### src/rtl/sigmoid_share_arb.sv
// Round-robin sharing of one 1-cycle-latency sigmoid unit across NUM_REQ requesters,
// with per-requester response registers. Define SIGARB_STATS_EN for issue/stall counters.
module sigmoid_share_arb #(
  parameter int NUM_REQ = 4,
  parameter int DW      = 16
) (
  input  logic                  clk,
  input  logic                  rst,
  input  logic                  en,
  input  logic [NUM_REQ-1:0]    req_valid,
  input  logic [NUM_REQ*DW-1:0] req_x,
  output logic [NUM_REQ-1:0]    req_ready,
  output logic [NUM_REQ-1:0]    rsp_valid,
  output logic [NUM_REQ*DW-1:0] rsp_y,
  input  logic [NUM_REQ-1:0]    rsp_ready,
  output logic [DW-1:0]         sig_x,
  input  logic [DW-1:0]         sig_y,
`ifdef SIGARB_STATS_EN
  output logic [31:0]           stat_issue_cnt,
  output logic [31:0]           stat_stall_cnt,
`endif
  output logic                  busy
);

  localparam int IW = (NUM_REQ > 1) ? $clog2(NUM_REQ) : 1;

  logic [IW-1:0]      rr_ptr;
  logic [IW-1:0]      infl_id;
  logic               infl_v;
  logic [NUM_REQ-1:0] elig;
  logic               grant_v;
  logic [IW-1:0]      grant_id;

  // A requester is only eligible if its response slot is guaranteed free on completion
  always_comb begin
    for (int i = 0; i < NUM_REQ; i++) begin
      elig[i] = req_valid[i] && en && (!rsp_valid[i] || rsp_ready[i]) &&
                !(infl_v && (infl_id == IW'(i)));
    end
  end

  always_comb begin
    int idx;
    idx      = 0;
    grant_v  = 1'b0;
    grant_id = '0;
    for (int off = 0; off < NUM_REQ; off++) begin
      idx = int'(rr_ptr) + off;
      if (idx >= NUM_REQ) idx = idx - NUM_REQ;
      if (!grant_v && elig[idx]) begin
        grant_v  = 1'b1;
        grant_id = IW'(idx);
      end
    end
  end

  always_comb begin
    req_ready = '0;
    sig_x     = '0;
    if (grant_v) begin
      req_ready[grant_id] = 1'b1;
      sig_x               = req_x[int'(grant_id)*DW +: DW];
    end
  end

  always_ff @(posedge clk or negedge rst) begin
    if (!rst) begin
      rr_ptr  <= '0;
      infl_v  <= 1'b0;
      infl_id <= '0;
    end else begin
      infl_v <= grant_v;
      if (grant_v) begin
        infl_id <= grant_id;
        rr_ptr  <= (grant_id == IW'(NUM_REQ - 1)) ? '0 : grant_id + 1'b1;
      end
    end
  end

  // Completion takes priority over a same-edge pop of the same slot
  always_ff @(posedge clk or negedge rst) begin
    if (!rst) begin
      rsp_valid <= '0;
      rsp_y     <= '0;
    end else begin
      for (int i = 0; i < NUM_REQ; i++) begin
        if (infl_v && (infl_id == IW'(i))) begin
          rsp_valid[i]         <= 1'b1;
          rsp_y[i*DW +: DW]    <= sig_y;
        end else if (rsp_valid[i] && rsp_ready[i]) begin
          rsp_valid[i]         <= 1'b0;
        end
      end
    end
  end

  assign busy = infl_v | (|rsp_valid);

`ifdef SIGARB_STATS_EN
  always_ff @(posedge clk or negedge rst) begin
    if (!rst) begin
      stat_issue_cnt <= '0;
      stat_stall_cnt <= '0;
    end else begin
      if (grant_v && (stat_issue_cnt != 32'hFFFF_FFFF))
        stat_issue_cnt <= stat_issue_cnt + 32'd1;
      if ((|req_valid) && !grant_v && (stat_stall_cnt != 32'hFFFF_FFFF))
        stat_stall_cnt <= stat_stall_cnt + 32'd1;
    end
  end
`endif

endmodule

### config.mk
export PLATFORM = asap7
export DESIGN_NAME = sigmoid_share_arb
export DESIGN_NICKNAME = d
export VERILOG_FILES = /design/src/rtl/sigmoid_share_arb.sv
export SDC_FILE = /design/constraint.sdc
export NUM_CORES = 1
export LEC_CHECK = 0
export ABC_AREA = 1
export BUFFER_PORTS_ARGS = -buffer_cell BUFx2_ASAP7_75t_R
export CORE_UTILIZATION = 48
export CORNER = TC
export CTS_BUF_LIST = BUFx16f_ASAP7_75t_R
export CTS_CLUSTER_SIZE = 10
export DETAILED_ROUTE_END_ITERATION = 8
export GPL_TIMING_DRIVEN = 0
export PLACE_DENSITY = 0.75
export SLEW_MARGIN = 10
export SYNTH_ARGS = -nofsm -noshare
export SYNTH_HDL_FRONTEND = slang
export SYNTH_SLANG_ARGS = --single-unit
### constraint.sdc
# times in ps, capacitances in fF
create_clock -name clk -period 350 [get_ports clk]
set_clock_uncertainty 10 [all_clocks]
set_input_delay 17.5 -clock clk [delete_from_list [all_inputs] [get_ports clk]]
set_output_delay 17.5 -clock clk [all_outputs]
set_load 3 [all_outputs]
== Word-level counts from Yosys, hierarchy flattened ==
Index checks and enable logic that the tools add are counted.
Widths: inputs -> output; s select.

* Add/sub/neg operators: 8
* Order comparisons: 10
* Equal/unequal tests: 4
* Shift operators: 1
* Mux-type cells: 37
* Bitwise operators: 1
* Reduce and logical (&&, ||, !) cells: 45

{| class="wikitable"
|+ Operators by type and width
! kind !! count
|-
| $lt 32x4->1 const B || 4
|-
| $mux 32 || 4
|-
| $shiftx 64x7->16 || 1
|-
| $logic_and 1x1->1 || 24
|-
| $mux 1 || 21
|-
| $mux 16 || 1
|-
| $sub 3x3->4 const B || 3
|-
| $logic_not 1->1 || 11
|-
| $mux 2 || 5
|-
| $ge 3x3->1 const B || 3
|-
| $bmux 1 s2 || 4
|-
| $reduce_bool 2->1 || 4
|-
| $add 2x2->3 const B || 2
|-
| $eq 2x2->1 const B || 3
|-
| $logic_or 1x1->1 || 4
|-
| $mux 4 || 1
|-
| $reduce_or 4->1 || 1
|-
| $sub 2x3->4 const B || 1
|-
| $add 2x1->3 const B || 1
|-
| $ge 2x3->1 const B || 1
|-
| $lt 2x3->1 const B || 1
|-
| $add 2x1->2 const B || 1
|-
| $demux 1 s2 || 1
|-
| $eq 2x1->1 const B || 1
|-
| other kinds (3) || 3
|}

* Bits in registers: 73
* Bits of input ports: 91
* Output and inout port bits: 89
* Logic and storage cells: 117

== Longest topological paths before layout ==
Gate-level depths: netlist of the first run.

* Word-level depth: 22
* Mapped depth: 14
* Depth with buffers taken out: 12

== Worst setup path after synthesis of the first run ==
Ideal clock, no wire load.

* Path type: reg2out
* From: reg infl_v
* To: out sig_x[10]
* Arrival: 355.7 ps
* Required time: 322.5 ps
* Path slack: -33.2 ps
* Stages on the path, launching flop included: 14
* Buffers on the path: 3
* Cell sequence: DFFASRHQNx1 INVx3 NAND3x2 AOI21x1 NOR2x1 NOR2x2 OAI21x1 BUFx4f OAI21x1 BUFx6f BUFx6f NOR2x1 OAI21x1 AOI21x1

* Word-level cells in the longest chain between the ends: 18
* Elaborated cells between the ends (all ways): 40
* Those cells by class: shift: 1; mux: 21; reduce/logical: 18

{| class="wikitable"
|+ Ends and longest elaborated chain
! element !! RTL line !! text
|-
| start, declared || 29 || <nowiki>logic infl_v;</nowiki>
|-
| start signal, assigned || 72 || <nowiki>infl_v <= grant_v;</nowiki>
|-
| $logic_and 1x1->1 || 38 || <nowiki>!(infl_v && (infl_id == IW'(i)));</nowiki>
|-
| $logic_not 1->1 || 38 ||
|-
| $logic_and 1x1->1 || 37 || <nowiki>elig[i] = req_valid[i] && en && (!rsp_valid[i] || rsp_ready[i]) &&</nowiki>
|-
| $bmux 1 s2 || 50 || <nowiki>if (!grant_v && elig[idx]) begin</nowiki>
|-
| $mux 1 (implied by the code) (2 in a row) || 50 ||
|-
| $mux 1 || 50 ||
|-
| $logic_not 1->1 || 50 ||
|-
| $logic_and 1x1->1 || 50 ||
|-
| $mux 1 || 50 ||
|-
| $logic_not 1->1 || 50 ||
|-
| $logic_and 1x1->1 || 50 ||
|-
| $mux 1 || 50 ||
|-
| $logic_not 1->1 || 50 ||
|-
| $logic_and 1x1->1 || 50 ||
|-
| $mux 2 || 50 ||
|-
| $shiftx 64x7->16 || 62 || <nowiki>sig_x = req_x[int'(grant_id)*DW +: DW];</nowiki>
|-
| $mux 16 (*) || 60 || <nowiki>if (grant_v) begin</nowiki>
|-
| end, declared || 16 || <nowiki>output logic [DW-1:0] sig_x,</nowiki>
|}

Every way passes the cells marked *; elsewhere a longest branch is shown, timed or not. The select of a mux whose other input is x is not followed.

== Worst setup path after layout of the first run ==
* From: reg infl_id[0]
* To: out sig_x[7]

* Word-level cells in the longest chain between the ends: 19
* Elaborated cells between the ends (all ways): 44
* Those cells by class: eq/ne: 3; shift: 1; mux: 21; reduce/logical: 19

{| class="wikitable"
|+ Ends and longest elaborated chain
! element !! RTL line !! text
|-
| start, declared || 28 || <nowiki>logic [IW-1:0] infl_id;</nowiki>
|-
| start signal, assigned || 74 || <nowiki>infl_id <= grant_id;</nowiki>
|-
| $eq 2x1->1 (tied with other cells) || 38 ||
|-
| $logic_and 1x1->1 || 38 ||
|-
| $logic_not 1->1 || 38 ||
|-
| $logic_and 1x1->1 || 37 ||
|-
| $bmux 1 s2 || 50 ||
|-
| $mux 1 (implied by the code) (2 in a row) || 50 ||
|-
| $mux 1 || 50 ||
|-
| $logic_not 1->1 || 50 ||
|-
| [... 2 more ...] || - ||
|-
| $logic_not 1->1 || 50 ||
|-
| $logic_and 1x1->1 || 50 ||
|-
| $mux 1 || 50 ||
|-
| $logic_not 1->1 || 50 ||
|-
| $logic_and 1x1->1 || 50 ||
|-
| $mux 2 || 50 ||
|-
| $shiftx 64x7->16 || 62 ||
|-
| $mux 16 (*) || 60 ||
|}

Marked as above.

==> results.py, run 1 <==
metrics = {
    "outcome": {
        "status": "finished, violations left",
        "violations": "negative hold slack, negative setup slack",
    },
    "worst_hold_path": {
        "hold_class": "in2async",
    },
    "yosys": {
        "avgSynthCellArea_sq_um": 0.119,
        "yosysTopAreaCell": "DFFASRHQNx1",
        "seq_area_frac_synth_pct": 38.7,
        "syn-instance-count": 600,
        "syn_area_sq_um": 71.6,
        "synth-seq-cells": 73,
        "yosysTopAreaCellShare_pct": 38.7,
        "yosys-top-cells-area": "DFFASRHQNx1, NOR2x1, AOI21x1",
        "synthDistinctLibCells": 25,
        "yosys_warnings": 1,
    },
    "global_route": {
        "grt_max_degree": 74,
        "globalRouteOverflowTotal": 0,
        "grt_usage_pct": 10.9,
        "grt_pass1_vias": 6017,
        "grt_pass1_wl_microns": 2780,
    },
    "layout": {
        "layout_common_cells": "BUFx2, INVx1, NOR2x1",
        "area_delta_synth_final_pct": 41.6,
        "nNetsFinal": 1010,
        "layout-drive-gt1-share_pct": 34.4,
        "finalNonFillerCells": 1012,
        "fin_area_sq_um": 101,
        "antenna_cells": 0,
        "layout_commonest_cell": "BUFx2",
        "fillerInstances": 757,
    },
    "worst_setup_path": {
        "max_stage_delay_ps": 59,
        "path_common_cell": "BUFx6f",
        "path_cells": "BUFx6f -> INVx5 -> NAND3x2 -> BUFx3 -> AOI21x1 -> OAI22x1 -> NAND2x2 -> NOR2x2 -> OAI21x1 -> BUFx6f -> BUFx6f -> NOR2x2 -> OAI21x1 -> AOI21x1 -> BUFx3",
        "critical_path_arrival_ps": 407,
        "path_max_fanout": 5,
        "cp_slowest_cell": "DFFASRHQNx1",
        "path_class": "reg2out",
        "startpoint_type": "flop",
        "ff2ff_path_depth": 14,
        "cp-startpoint": "infl_id[0]",
        "endpoint_kind": "output pin",
        "crit_required_ps": 323,
        "reg2reg_from": "infl_v",
    },
    "timing": {
        "setup_viol": 21,
        "hold_viol_final": 12,
        "finalCriticalPeriod_ps": 435,
        "slew_headroom_pct": 24.5,
        "clock.fmax_mhz": 2300,
        "rsz0062_at_grt": "true",
        "hold_ws_ps": -10.8,
        "worst_pin_slew_ps": 241,
        "fin_setup_tns_ps": -1619,
        "fin_crit_sh_pct": 124,
        "slew_viol_final": 0,
        "fin_ws_ps": -84.9,
    },
    "floorplanning": {
        "rows": 44,
        "die-area_sq_um": 202,
        "die_h_microns": 14.2,
        "initial_core_util_pct": 49.6,
        "die_w_microns": 14.2,
        "coreArea_sq_um": 144,
        "ioPinCount": 180,
    },
    "clocking": {
        "clk_latency_ps": 47,
        "clockRootBuffer": "BUFx16f",
        "cts_tree": "done",
        "numCtsBuffers": 9,
        "cts_sinks": 73,
        "path_clk_slew_ps": 11,
        "clock_path_buffers": 2,
        "h-tree-depth": 3,
    },
    "detailed_routing": {
        "first_iter_violations": 79,
        "wirelength_microns": 1750,
        "vias_per_cell": 5.93,
        "via_count": 6000,
        "drt_first_pass_iters": 2,
        "wire_per_inst_microns": 1.73,
        "postRouteAntennaNets": 0,
        "drc": 0,
    },
    "placed_design": {
        "place.gp.congestion": 0.559,
        "placed_area_sq_um": 91.4,
        "pre_cts_slack_ps": -81.3,
        "placed_cells": 939,
        "detailed_place_hpwl_microns": 1330,
        "io_buffer_count": 179,
    },
    "run": {
        "drv_cap": 0,
    },
}
==> metrics by stage <==
| step | util, % | hold WS, ps |
|---|---|---|
| final | 70.2 | -10.8 |
| after global routing | 70.2 | 0.468 |
| after CTS | 69.2 | 0.434 |
| after detailed placement | 63.3 | 34.2 |
| after global placement | 63.3 | 33.9 |
| after floorplan | - | -13.7 |
==> cell type report <==
class	instances	area, sq um	share of cell area [%]
tie cells	73	3.19	3.15
repair buffers	236	19.0	18.7
clock inverters	7	0.467	0.460
well taps	88	2.57	2.53
multi-input cells	333	34.7	34.2
inverters	163	7.36	7.26
flip-flops and latches	73	27.7	27.3
plain buffers	30	3.57	3.52
clock buffers	9	2.89	2.85
==> cells by family after synthesis <==
| family | synth area share, % |
|---|---|
| buffers and inverters | 14.1 |
| AO/OA/AOI/OAI | 25.8 |
| AND/OR/NAND/NOR | 21.1 |
| flip-flops | 38.7 |
| XOR/XNOR | 0.224 |
| other | 0.0611 |
==> worst paths after layout <==
kind / slack, ps / end
setup / recovery: -85 / sig_x[7]
hold / removal: -11 / rsp_y[26]
setup reg to reg: -17 / rr_ptr[1]
hold reg to reg: 59 / rsp_y[23]
max in group asynchronous: 277 / rsp_y[8]
min in group clk: 1 / rsp_y[50]
==> cell usage after synthesis <==
master       number
XNOR2x2           1
AND3x1            1
BUFx6f            8
OR5x1             1
TIEHIx1           1
AO21x1           65
NOR2x2            6
INVx1           158
BUFx2            19
OAI22x1           2
NAND2x2           3
AO22x1            1
NAND2x1          22
NOR3x1            2
AND2x2            2
DFFASRHQNx1      73
INVx3             1
NOR2x1          117
OA21x2            1
OAI21x1          45
INVx2             4
NAND3x2           3
OR2x2             1
AOI21x1          60
BUFx4f            3
==> flip-flops by register name (all words and copies together) (netlist names) <==
signal,flops
infl_id,2
rr_ptr,2
infl_v,1
rsp_y,64
rsp_valid,4
==> critical path, delay by kind of cell, from the launching register on <==
family	cells	cell delay, ps
and+or+nand+nor	4	61
AOI/OAI and AO/OA	5	97
DFF	1	59
buffers and inverters	6	138
==> what timing repair did <==
action	CTS	global route
gates cloned	3	3
gates resized for setup	51	20
hold endpoints to repair	20	0
pin swaps	15	10
setup buffers	23	8
endpoints found under the setup margin	24	24
hold buffers	20	0
==> metal layers <==
layer / part of all wire [%] / vias to the layer above / routed length (microns) / track usage (%)
M6: 0 / 0 / 0 / 0
M4: 13 / 104 / 221 / 3.61
M7: 0 / - / 0 / 0
M5: 5.8 / 0 / 102 / 4.12
M2: 32 / 3104 / 569 / 22.6
M1: - / 2357 / - / -
M3: 49 / 435 / 860 / 22.8
Power of run 1 is not shown: default switching activity piles up to over one toggle a cycle in this logic, so the estimate is an artifact.
==> inputs of run 2 (changes only) <==
--- a/config.mk
+++ b/config.mk
@@ -7,13 +7,13 @@
 export LEC_CHECK = 0
 export ABC_AREA = 1
 export BUFFER_PORTS_ARGS = -buffer_cell BUFx2_ASAP7_75t_R
-export CORE_UTILIZATION = 48
+export CORE_UTILIZATION = 57
 export CORNER = TC
 export CTS_BUF_LIST = BUFx16f_ASAP7_75t_R
 export CTS_CLUSTER_SIZE = 10
 export DETAILED_ROUTE_END_ITERATION = 8
 export GPL_TIMING_DRIVEN = 0
-export PLACE_DENSITY = 0.75
+export PLACE_DENSITY = 0.84
 export SLEW_MARGIN = 10
 export SYNTH_ARGS = -nofsm -noshare
 export SYNTH_HDL_FRONTEND = slang
==> constraint.sdc (replaced) <==
# times in ps, capacitances in fF
create_clock -name clk -period 535 [get_ports clk]
set_clock_uncertainty 10 [all_clocks]
set_input_delay 26.75 -clock clk [delete_from_list [all_inputs] [get_ports clk]]
set_output_delay 26.75 -clock clk [all_outputs]
set_load 3 [all_outputs]
==> results.py, run 2 (synthesis results as in run 1) <==
metrics = {
    "outcome": {
        "status": "complete, no violations",
    },
    "worst_setup_path": {
        "endpoint_kind": "output pin",
        "path_cells": "INVx3 -> NAND3x2 -> AOI21x1 -> NOR2x1 -> NOR2x2 -> NAND2x2 -> NOR2x2 -> NAND2x2 -> NAND3x2 -> BUFx6f -> OAI21x1 -> AOI21x1 -> BUFx2",
        "critical_path_arrival_ps": 459,
        "max_stage_delay_ps": 86,
        "cp-startpoint": "infl_v",
        "cp.depth": 13,
        "crit_required_ps": 498,
        "reg2reg_from": "infl_v",
        "startpoint_type": "flop",
        "critical_path.top_delay_family": "simple AND/OR/NAND/NOR gates",
        "path_max_fanout": 10,
        "critPathCapture": "sig_x[4]",
        "path_class": "reg2out",
        "critPathBufInv": 3,
        "regToRegSetupSlack_ps": 139,
        "r2r-end": "rr_ptr[1]",
        "ff2ff_path_depth": 13,
        "cp_slowest_cell": "DFFASRHQNx1",
    },
    "layout": {
        "antenna_cells": 0,
        "layout_commonest_cell": "BUFx2",
        "layout_common_cells": "BUFx2, INVx1, NOR2x1",
        "largest_register": "rsp_y",
        "layout-drive-gt1-share_pct": 30.1,
        "area_delta_synth_final_pct": 33.8,
        "finalNonFillerCells": 972,
        "top_regs": "rsp_y: 64 flops, rsp_valid: 4 flops",
        "nNetsFinal": 976,
        "largest_reg_flops": 64,
    },
    "clocking": {
        "cts_tree": "done",
        "clk_latency_ps": 49,
        "path_clk_slew_ps": 10,
        "h-tree-depth": 3,
        "numCtsBuffers": 9,
        "cts_resized": 0,
        "postCtsSetupBuffers": 0,
        "clock_path_buffers": 2,
        "clockRootBuffer": "BUFx16f",
        "cts_sinks": 73,
    },
    "placed_design": {
        "placed_cells": 936,
        "io_buffer_count": 179,
        "detailed_place_hpwl_microns": 1350,
        "place.gp.congestion": 0.541,
    },
    "detailed_routing": {
        "first_iter_violations": 41,
        "drt_first_pass_iters": 4,
        "drc": 0,
        "vias_per_cell": 6.05,
        "via_count": 5879,
        "wire_per_inst_microns": 1.72,
        "wirelength_microns": 1670,
        "postRouteAntennaNets": 0,
    },
    "timing": {
        "worst_pin_slew_ps": 109,
        "slew_viol_final": 0,
        "setup_viol": 0,
        "finalCriticalPeriod_ps": 496,
        "fin_crit_sh_pct": 92.7,
        "rsz0062_at_grt": "false",
        "hold_viol_final": 0,
        "slew_headroom_pct": 65.9,
        "fin_setup_tns_ps": 0,
        "clock.fmax_mhz": 2020,
    },
    "global_route": {
        "grt_pass1_vias": 5832,
        "globalRouteOverflowTotal": 0,
        "grt_pass1_wl_microns": 2760,
        "grt_usage_pct": 12.0,
        "grt_max_degree": 29,
    },
    "run": {
        "drv_cap": 0,
    },
    "floorplanning": {
        "coreArea_sq_um": 124,
        "rows": 41,
        "die_h_microns": 13.2,
        "ioPinCount": 180,
        "die-area_sq_um": 174,
        "initial_core_util_pct": 57.9,
        "die_w_microns": 13.2,
    },
    "worst_hold_path": {
        "hold_class": "in2reg",
    },
}
==> run 2: per-layer routing <==
metal  track usage [%]  wire length (microns)  part of all wire (%)  vias up
M1                   -                      -                     -     2289
M2                24.8                    557                    33     3052
M3                24.9                    819                    49      455
M4                5.51                    236                    14       83
M5                3.61                     58                   3.5        0
M6                   0                      0                     0        0
M7                   0                      0                     0        -
==> run 2: layout make-up <==
cell class                      count  area, sq um
Tap cell                           82         2.39
Tie cell                           73         3.19
Timing Repair Buffer              202         15.3
Inverter                          163         7.22
Sequential cell                    73         27.7
Multi-Input combinational cell    333         33.8
Clock buffer                        9         2.89
Fill cell                         579         27.9
Buffer                             30         2.90
Clock inverter                      7        0.481
==> run 2: worst min-delay path by stage <==
stage                            start      endpoint  slack, ps  cells after the start
after floorplan                    rst    infl_id[0]         -4                      0
after global placement        sig_y[3]     rsp_y[51]         43                      2
after detailed placement           rst     rsp_y[24]         22                      1
after CTS                 rsp_ready[2]  rsp_valid[2]        0.5                      4
after global routing      rsp_ready[2]  rsp_valid[2]          3                      4
final                     rsp_ready[2]  rsp_valid[2]          2                      4
==> run 2: worst min-delay path, stage by stage <==
cell and delay, ps:
BUFx2 14, NOR2x1 10, INVx1 13, NAND2x1 9
==> run 2: stage by stage <==
| step | setup slack [ps] | hold WS (ps) | instance area, sq um | utilization (%) |
|---|---|---|---|---|
| 6_report | 39.1 | 2.39 | 95.8 | 77.4 |
| 5_1_grt | 23.6 | 2.82 | 95.8 | 77.4 |
| 4_1_cts | 40.5 | 0.518 | 95.8 | 77.4 |
| 3_5_place_dp | 91.9 | 22.3 | 91.0 | 73.5 |
| 3_3_place_gp | 101 | 43.2 | 90.2 | 72.9 |
| 2_1_floorplan | 143 | -4.41 | 74.7 | - |
==> run 2: what timing repair did <==
item | CTS | global route
hold buffers | 20 | 0
endpoints found under the setup margin | 0 | 0
endpoints found under the hold margin | 26 | 0
Power of run 2 is left out for the same reason.
